===== src/rtl/sram_bank_write_scatter_pkg.sv =====
// Shared bank-array definitions for the 16-bank SRAM read and write paths.
// Holds bank count, bank index width, the write request bundle and a one-hot helper.
`ifndef D_width
`define D_width 8
`endif

package sram_bank_pkg;

    localparam int NUM_BANK    = 16;
    localparam int BANK_IDX_W  = 4;
    localparam int DEF_D_WIDTH = `D_width;
    localparam int DEF_ADDR_W  = 6;

    typedef struct packed {
        logic [BANK_IDX_W-1:0]  bank;
        logic [DEF_ADDR_W-1:0]  addr;
        logic [DEF_D_WIDTH-1:0] data;
    } wr_req_t;

    function automatic logic [NUM_BANK-1:0] bank_onehot(
        input logic [BANK_IDX_W-1:0] idx
    );
        return NUM_BANK'(1) << idx;
    endfunction

endpackage


===== src/rtl/sram_bank_write_scatter_fifo_2entry.sv =====
// Two-entry in-order request buffer, generic over the stored entry type.
// Ports: clk, rst_n, push_i/push_data_i, pop_i, head_o, count_o, full_o, empty_o.
import sram_bank_pkg::*;

module fifo_2entry #(
    parameter type T = wr_req_t
) (
    input  logic       clk,
    input  logic       rst_n,
    input  logic       push_i,
    input  T           push_data_i,
    input  logic       pop_i,
    output T           head_o,
    output logic [1:0] count_o,
    output logic       full_o,
    output logic       empty_o
);

    T           mem_q [2];
    T           mem_d [2];
    logic       wr_ptr_q, wr_ptr_d;
    logic       rd_ptr_q, rd_ptr_d;
    logic [1:0] count_q, count_d;
    logic       do_push;
    logic       do_pop;

    assign full_o  = (count_q == 2'd2);
    assign empty_o = (count_q == 2'd0);
    assign count_o = count_q;
    assign head_o  = mem_q[rd_ptr_q];

    // Guard against misuse: a push when full or pop when empty is dropped.
    assign do_push = push_i && !full_o;
    assign do_pop  = pop_i && !empty_o;

    always_comb begin
        mem_d    = mem_q;
        wr_ptr_d = wr_ptr_q;
        rd_ptr_d = rd_ptr_q;
        if (do_push) begin
            mem_d[wr_ptr_q] = push_data_i;
            wr_ptr_d        = ~wr_ptr_q;
        end
        if (do_pop) begin
            rd_ptr_d = ~rd_ptr_q;
        end
        count_d = count_q + 2'(do_push) - 2'(do_pop);
    end

    always_ff @(posedge clk or negedge rst_n) begin
        if (!rst_n) begin
            mem_q[0] <= '0;
            mem_q[1] <= '0;
            wr_ptr_q <= 1'b0;
            rd_ptr_q <= 1'b0;
            count_q  <= 2'd0;
        end else begin
            mem_q[0] <= mem_d[0];
            mem_q[1] <= mem_d[1];
            wr_ptr_q <= wr_ptr_d;
            rd_ptr_q <= rd_ptr_d;
            count_q  <= count_d;
        end
    end

endmodule


===== src/rtl/sram_bank_write_scatter.sv =====
// Write scatter into 16 SRAM banks: buffers up to two requests, stalls writes
// to banks under read, drives a registered one-hot strobe plus shared addr/data.
// Ports: clk, rst_n; in_valid/in_ready/in_bank/in_addr/in_data request side;
// stripe_en/stripe_clr internal round-robin indexing; rd_busy read conflicts;
// bank_wen/wr_bank/wr_addr/wr_data registered write port; busy activity flag.
`ifndef D_width
`define D_width 8
`endif

import sram_bank_pkg::*;

module sram_bank_write_scatter #(
    parameter int D_WIDTH = `D_width,
    parameter int ADDR_W  = 6
) (
    input  logic                  clk,
    input  logic                  rst_n,
    input  logic                  in_valid,
    output logic                  in_ready,
    input  logic [BANK_IDX_W-1:0] in_bank,
    input  logic [ADDR_W-1:0]     in_addr,
    input  logic [D_WIDTH-1:0]    in_data,
    input  logic                  stripe_en,
    input  logic                  stripe_clr,
    input  logic [NUM_BANK-1:0]   rd_busy,
    output logic [NUM_BANK-1:0]   bank_wen,
    output logic [BANK_IDX_W-1:0] wr_bank,
    output logic [ADDR_W-1:0]     wr_addr,
    output logic [D_WIDTH-1:0]    wr_data,
    output logic                  busy
);

    typedef struct packed {
        logic [BANK_IDX_W-1:0] bank;
        logic [ADDR_W-1:0]     addr;
        logic [D_WIDTH-1:0]    data;
    } req_t;

    req_t       push_req;
    req_t       head;
    logic       push;
    logic       pop;
    logic [1:0] fifo_count;
    logic       fifo_full;
    logic       fifo_empty;

    logic [BANK_IDX_W-1:0] stripe_cnt_q, stripe_cnt_d;
    logic [ADDR_W-1:0]     stripe_row_q, stripe_row_d;
    logic [NUM_BANK-1:0]   bank_wen_q, bank_wen_d;
    logic [BANK_IDX_W-1:0] wr_bank_q, wr_bank_d;
    logic [ADDR_W-1:0]     wr_addr_q, wr_addr_d;
    logic [D_WIDTH-1:0]    wr_data_q, wr_data_d;

    // No push-on-full bypass: readiness comes from occupancy alone.
    assign in_ready = !fifo_full;
    assign push     = in_valid && in_ready;

    always_comb begin
        push_req      = '0;
        push_req.data = in_data;
        if (stripe_en) begin
            push_req.bank = stripe_cnt_q;
            push_req.addr = stripe_row_q;
        end else begin
            push_req.bank = in_bank;
            push_req.addr = in_addr;
        end
    end

    fifo_2entry #(
        .T (req_t)
    ) u_fifo (
        .clk         (clk),
        .rst_n       (rst_n),
        .push_i      (push),
        .push_data_i (push_req),
        .pop_i       (pop),
        .head_o      (head),
        .count_o     (fifo_count),
        .full_o      (fifo_full),
        .empty_o     (fifo_empty)
    );

    // Only the head is checked; a blocked head holds back everything behind it.
    assign pop = !fifo_empty && !rd_busy[head.bank];

    // Clear wins over increment; the accept in the clear cycle already
    // captured the old counter values through push_req.
    always_comb begin
        stripe_cnt_d = stripe_cnt_q;
        stripe_row_d = stripe_row_q;
        if (stripe_clr) begin
            stripe_cnt_d = '0;
            stripe_row_d = '0;
        end else if (push && stripe_en) begin
            stripe_cnt_d = stripe_cnt_q + 1'b1;
            if (stripe_cnt_q == BANK_IDX_W'(NUM_BANK - 1)) begin
                stripe_row_d = stripe_row_q + 1'b1;
            end
        end
    end

    always_comb begin
        bank_wen_d = '0;
        wr_bank_d  = wr_bank_q;
        wr_addr_d  = wr_addr_q;
        wr_data_d  = wr_data_q;
        if (pop) begin
            bank_wen_d = bank_onehot(head.bank);
            wr_bank_d  = head.bank;
            wr_addr_d  = head.addr;
            wr_data_d  = head.data;
        end
    end

    always_ff @(posedge clk or negedge rst_n) begin
        if (!rst_n) begin
            stripe_cnt_q <= '0;
            stripe_row_q <= '0;
            bank_wen_q   <= '0;
            wr_bank_q    <= '0;
            wr_addr_q    <= '0;
            wr_data_q    <= '0;
        end else begin
            stripe_cnt_q <= stripe_cnt_d;
            stripe_row_q <= stripe_row_d;
            bank_wen_q   <= bank_wen_d;
            wr_bank_q    <= wr_bank_d;
            wr_addr_q    <= wr_addr_d;
            wr_data_q    <= wr_data_d;
        end
    end

    assign bank_wen = bank_wen_q;
    assign wr_bank  = wr_bank_q;
    assign wr_addr  = wr_addr_q;
    assign wr_data  = wr_data_q;
    assign busy     = (fifo_count != 2'd0) || (bank_wen_q != '0);

endmodule

===== config.mk =====
export PLATFORM = asap7
export DESIGN_NAME = sram_bank_write_scatter
export DESIGN_NICKNAME = d
export VERILOG_FILES = /design/src/rtl/sram_bank_write_scatter_pkg.sv /design/src/rtl/sram_bank_write_scatter_fifo_2entry.sv /design/src/rtl/sram_bank_write_scatter.sv
export SDC_FILE = /design/constraint.sdc
export NUM_CORES = 1
export LEC_CHECK = 0
export BUFFER_PORTS_ARGS = -buffer_cell BUFx2_ASAP7_75t_R
export CAP_MARGIN = 20
export CORE_ASPECT_RATIO = 0.6
export CORE_MARGIN = 1
export CORE_UTILIZATION = 52
export CORNER = BC
export DETAILED_ROUTE_END_ITERATION = 8
export PLACE_DENSITY = 0.82
export SLEW_MARGIN = 20
export SYNTH_ARGS = -nofsm -noshare
export SYNTH_HDL_FRONTEND = slang
export SYNTH_SLANG_ARGS = --single-unit

===== constraint.sdc =====
# times in ps, capacitances in fF
create_clock -name clk -period 250 [get_ports clk]
set_input_delay 25 -clock clk [delete_from_list [all_inputs] [get_ports clk]]
set_output_delay 25 -clock clk [all_outputs]
set_load 10 [all_outputs]

Yosys cells after proc, flatten, opt, wreduce, memory -nomap -nowiden. Cells that the tools add are included.

Memory bits (writable): 0. Logic and storage cells: 61. Latch bits: 0. Memories: 0. Bits in read-only memories: 0. Flip-flop bits (word level): 84.

Shift-type cells: 1. Reduce and logical (&&, ||, !) cells: 16. Multipliers: 0. $add $sub $neg: 4. $lt $le $gt $ge: 4. Bitwise operators: 4. Multiplexer cells: 15. Divide/modulo/power cells: 0. Equal/unequal tests: 2.

Operator list (count): two-way mux 18 bit (4); bitwise mux 36 bit (1); demux 18 bit (select 1 bit) (1); two-way mux 6 bit (3); two-way mux 16 bit (1); nonzero test 16 bit (1); << shifter 1 x 4 -> 16 bit, first input constant (1); two-way mux 10 bit (1); two-way mux 4 bit (2); adder 6 x 1 -> 6 bit, second input constant (1); logical AND 1 bit (6); nonzero test 2 bit (3); less-than comparator 4 x 5 -> 1 bit, second input constant (1); adder 4 x 1 -> 4 bit, second input constant (1); binary-select mux 1 bit (select 4 bit) (1); == test 4 bit, second input constant (1); greater-or-equal comparator 2 bit, second input constant (2); NOT 1 -> 2 bit (2); logical NOT 1 bit (3); adder 2 x 1 -> 2 bit (1); == test 2 bit, second input constant (1); logical NOT 2 bit (1); less-than comparator 2 x 1 -> 1 bit, second input constant (1); NOT 1 bit (2); other kinds (4) (4).

Depth between registers and ports, before layout.
Word-level depth: 10. Mapped depth: 9.

By module. From an unflattened synthesis, not the netlist that was laid out.

Cell total of the unflattened synthesis: 448. Area total of the unflattened synthesis: 64.239 µm².

Modules (own cells, without submodules): sram_bank_write_scatter (cells an instance 244, seq. area each 16.680 µm², area each 34.088 µm², instances 1); fifo_2entry (cells an instance 204, seq. area each 15.163 µm², area each 30.151 µm², instances 1).

Worst setup path before layout. Ideal clock, no wire load.

Kind: register to register. Start point: register u_fifo.rd_ptr_q. End point: register bank_wen_q[13] (netlist: bank_wen[13]). Stages on the path, launching flop included: 10. Slack: -0.6 ps. Data arrival time: 235.7 ps. Clock period less this slack: 250.6 ps. Required time: 235.1 ps. Path buffers: 2. Cells stage by stage: DFFASRHQNx1 INVx2 BUFx2 OAI21x1 AO22x1 OR3x1 AO33x2 BUFx6f NOR2x2 AND3x1.

Word-level cells in the longest chain between the ends: 9. Elaborated cells on any way between the ends: 10. Classes of those cells: shift (1); mux (6); bitwise (1); reduce/logical (2).

Ends and longest elaborated chain: start: declaration (RTL line sram_bank_write_scatter_fifo_2entry.sv:22) `logic rd_ptr_q, rd_ptr_d;`; start signal: assignment (RTL line sram_bank_write_scatter_fifo_2entry.sv:61) `rd_ptr_q <= rd_ptr_d;`; NOT 1 -> 2 bit (not written as such) * (RTL line sram_bank_write_scatter_fifo_2entry.sv:30) `assign head_o = mem_q[rd_ptr_q];`; two-way mux 18 bit (not written as such) * (3 in series) (RTL line sram_bank_write_scatter_fifo_2entry.sv:30); binary-select mux 1 bit (select 4 bit) (RTL line sram_bank_write_scatter.sv:85) `assign pop = !fifo_empty && !rd_busy[head.bank];`; two-way mux 1 bit (not written as such) (RTL line sram_bank_write_scatter.sv:85); logical NOT 1 bit (RTL line sram_bank_write_scatter.sv:85); logical AND 1 bit (RTL line sram_bank_write_scatter.sv:85); two-way mux 16 bit * (RTL line sram_bank_write_scatter.sv:108) `if (pop) begin`; net bank_wen_d[13] (RTL line sram_bank_write_scatter.sv:49) `logic [NUM_BANK-1:0] bank_wen_q, bank_wen_d;`; end signal: assignment (RTL line sram_bank_write_scatter.sv:127) `bank_wen_q <= bank_wen_d;`; end: declaration (RTL line sram_bank_write_scatter.sv:49).

The timed path passes the listed nets; every way through them passes the cells marked *. The select of a mux whose other input is x is not followed. A chain may end at the register's enable or synchronous reset.

Worst setup path after layout.
Start point: register u_fifo.rd_ptr_q. End point: register wr_data_q[2] (netlist: wr_data[2]).

Word-level cells in the longest chain between the ends: 8.

Ends and longest elaborated chain: NOT 1 -> 2 bit (not written as such) * (RTL line sram_bank_write_scatter_fifo_2entry.sv:30); two-way mux 18 bit (not written as such) * (3 in series) (RTL line sram_bank_write_scatter_fifo_2entry.sv:30); binary-select mux 1 bit (select 4 bit) (RTL line sram_bank_write_scatter.sv:85); two-way mux 1 bit (not written as such) (RTL line sram_bank_write_scatter.sv:85); logical NOT 1 bit (RTL line sram_bank_write_scatter.sv:85); logical AND 1 bit (RTL line sram_bank_write_scatter.sv:85); end signal: assignment (RTL line sram_bank_write_scatter.sv:130) `wr_data_q <= wr_data_d;`; end: declaration (RTL line sram_bank_write_scatter.sv:52) `logic [D_WIDTH-1:0] wr_data_q, wr_data_d;`.

Mark *: on every way between the ends. The rest lies on a longest branch, timed or not. The select of a mux whose other input is x is not followed.

==> out/results.ini <==
[worst_setup_path]
crit_fanout=12
arrival_ps=292
crit_path_end_kind=flop
critPathKind=reg -> reg
cp-start-kind=flop
worstPathRequired_ps=286

[synthesis]
ys.flop_type=DFFASRHQNx1
synth_area_per_cell_um2=0.153
synth-seq-cells=84
synth-async-reset-ratio_pct=100
ys_types=31
syn_inst=399
synth_area_um2=61.1
synth_warnings=1
ys_seq_area_share_pct=52.1

[place]
dp_cells=626
io_buffers=74
hpwl_um=881
dpl-instance-area_um2=73.3
place_congestion=0.601

[clocking]
clock_sink_count=84
htree_levels=3
clockRootBuffer=BUFx4
cts_made_buffers=9
clk_pin_slew_worst_paths_ps=20
cts_buffer_depth=2
clk_latency_ps=48
cts_tree=built

[sta]
fin_hold_ws_ps=-0.0408
min_period_over_period_pct=102
tns_ps=-94.3
fmax_mhz=3910
skew_ps=3.28
slew_headroom_pct=43.5
tightest_slew_ps=181
setup_slack_ps=-5.61
finalCriticalPeriod_ps=256
hold_violations=1
setup_viol=24
rsz0062_at_grt=true
finalMaxSlewViolations=0

[run_status]
status=complete, but fails checks
violations=hold timing, setup timing

[floorplanning]
fp-row-count=30
start_util_pct=54.2
core_um2=113
pin_count=75
die_w_um=16.0
die_y_um=10.4
die_area_um2=166

[routing]
dr_total_vias=4347
drt.antenna.violating_nets=0
wl_per_cell_um=1.81
firstDrtPassIters=4
drt-total-wl_um=1200
dr_wl_m3_um=522
drtIter0Drc=155
post-route-drc-count=0
wl_m4_um=195
drt-m2-wl_um=439
via_per_inst=6.57

[power]
peakVddDrop_uv=11600
leakage_nw=35.8
p_per_area_mw_per_mm2=44000

[final_layout]
n_antenna_cell=0
final_nets=636
finalInstanceArea_um2=77.0
final_util_pct=68.3
multi_input_area_um2=25.8
drive_above_1_share_pct=37.2
final_cell_mix=BUFx2, DFFASRHQNx1, TIEHIx1
finalNonFillerCells=662
seqCellArea_um2=31.8
fill_cells=543
area_growth_pct=26.0
final_common_cell=BUFx2

[global_routing]
grt_max_degree=85
grt-ovfl-total=0
grt_pass1_wl_um=1950
grt_use_total_pct=8.98
grt_pass1_vias=3953

[worst_hold_path]
hold_class=in -> async

[job]
maxCapViolCount=0

-- Yosys cell counts (4+ instances only) --
cell         count  area, um2
AOI21x1          5      0.583
INVx1           47       2.06
BUFx2           15       1.09
OR3x1            5      0.437
XNOR2x2          5      0.802
NOR2x1           7      0.612
OR2x2            5      0.437
AO22x1           4      0.525
OAI21x1         10       1.17
NAND2x1         45       3.94
AO32x1           4      0.467
AO21x1          35       3.06
DFFASRHQNx1     84       31.8
AND2x2          29       2.54
AND4x1          11       1.12
AOI211x1        16       2.80
AND3x1          17       1.49
OA21x2          34       3.47
-- metrics by stage --
step                      power, mW  setup slack, ps  hold slack, ps
final                          3.39            -5.61         -0.0408
after detailed placement       2.97            -6.28            38.7
after global placement         2.94            -1.13            38.3
after global routing           3.49            -11.8          0.0464
after CTS                      3.35            -3.52           0.714
after floorplan                2.58           -0.294            8.10
-- layout make-up --
type	instances	share of cell area, %
Clock buffer	10	1.42
Clock inverter	6	0.984
Inverter	49	2.84
Multi-Input combinational cell	247	33.5
Sequential cell	84	41.3
Tap cell	60	2.27
Tie cell	84	4.77
Timing Repair Buffer	122	12.9
-- sequential cells by signal (all words and copies together), names as in the netlist --
register         count
wr_data              8
stripe_row_q         6
wr_addr              6
u_fifo.mem_q        36
bank_wen            16
stripe_cnt_q         4
u_fifo.count_o       2
wr_bank              4
u_fifo.rd_ptr_q      1
u_fifo.wr_ptr_q      1
-- where the power goes --
group | internal, mW | switching, mW | leakage, nW
Clock | 0.121 | 0.189 | 1.26
Combinational | 0.959 | 1.18 | 25.0
Sequential | 0.793 | 0.149 | 9.58
-- worst max-delay path: stages (launching register included) --
cell and delay [ps]:
DFFASRHQNx1 51, BUFx6f 20, AND2x4 15, AO22x2 22
AO22x2 20, OR4x1 22, AO33x2 41, BUFx6f 22
AOI211x1 13, AO21x1 13
-- what timing repair did --
| action | in CTS | in global routing |
|---|---|---|
| hold endpoints to repair | 24 | 3 |
| gates resized for setup | 7 | 3 |
| setup endpoints to repair | 36 | 38 |
| pin swaps | 5 | 3 |
| hold buffers | 11 | 2 |
| setup buffers | 4 | 1 |
| gates cloned | 1 | 1 |
-- final timing paths --
kind	end	slack, ps	cells past startpoint	from
max in group asynchronous	wr_data[0]	191	3	rst_n
worst min-delay path	stripe_row_q[4]	-0.04	3	rst_n
worst max-delay path	wr_data[2]	-6	9	u_fifo.rd_ptr_q
worst max register to register	wr_data[2]	-6	9	u_fifo.rd_ptr_q
worst min register to register	u_fifo.mem_q[7]	39	1	u_fifo.mem_q[7]
min in group clk	u_fifo.mem_q[3]	2	3	in_data[3]
-- cells by family (layout without fill, tap and decap cells) --
family / after synthesis / after routing / share of synthesized area [%]
AND/OR/NAND/NOR: 125 / 126 / 18.4
flip-flops: 84 / 84 / 52.1
other: 1 / 84 / 0.0715
buffers and inverters: 68 / 187 / 6.11
AO/OA/AOI/OAI: 114 / 114 / 21.5
XOR/XNOR: 7 / 7 / 1.84
-- per-layer routing --
| metal | up-vias | part of all wire [%] | track usage (%) |
|---|---|---|---|
| M7 | - | 0 | 0 |
| M6 | 0 | 0 | 0 |
| M5 | 0 | 3.3 | 2.44 |
| M4 | 51 | 16 | 3.92 |
| M3 | 369 | 44 | 15.2 |
| M2 | 2273 | 37 | 23.0 |
| M1 | 1654 | - | - |
(Power assumes the default switching activity.)
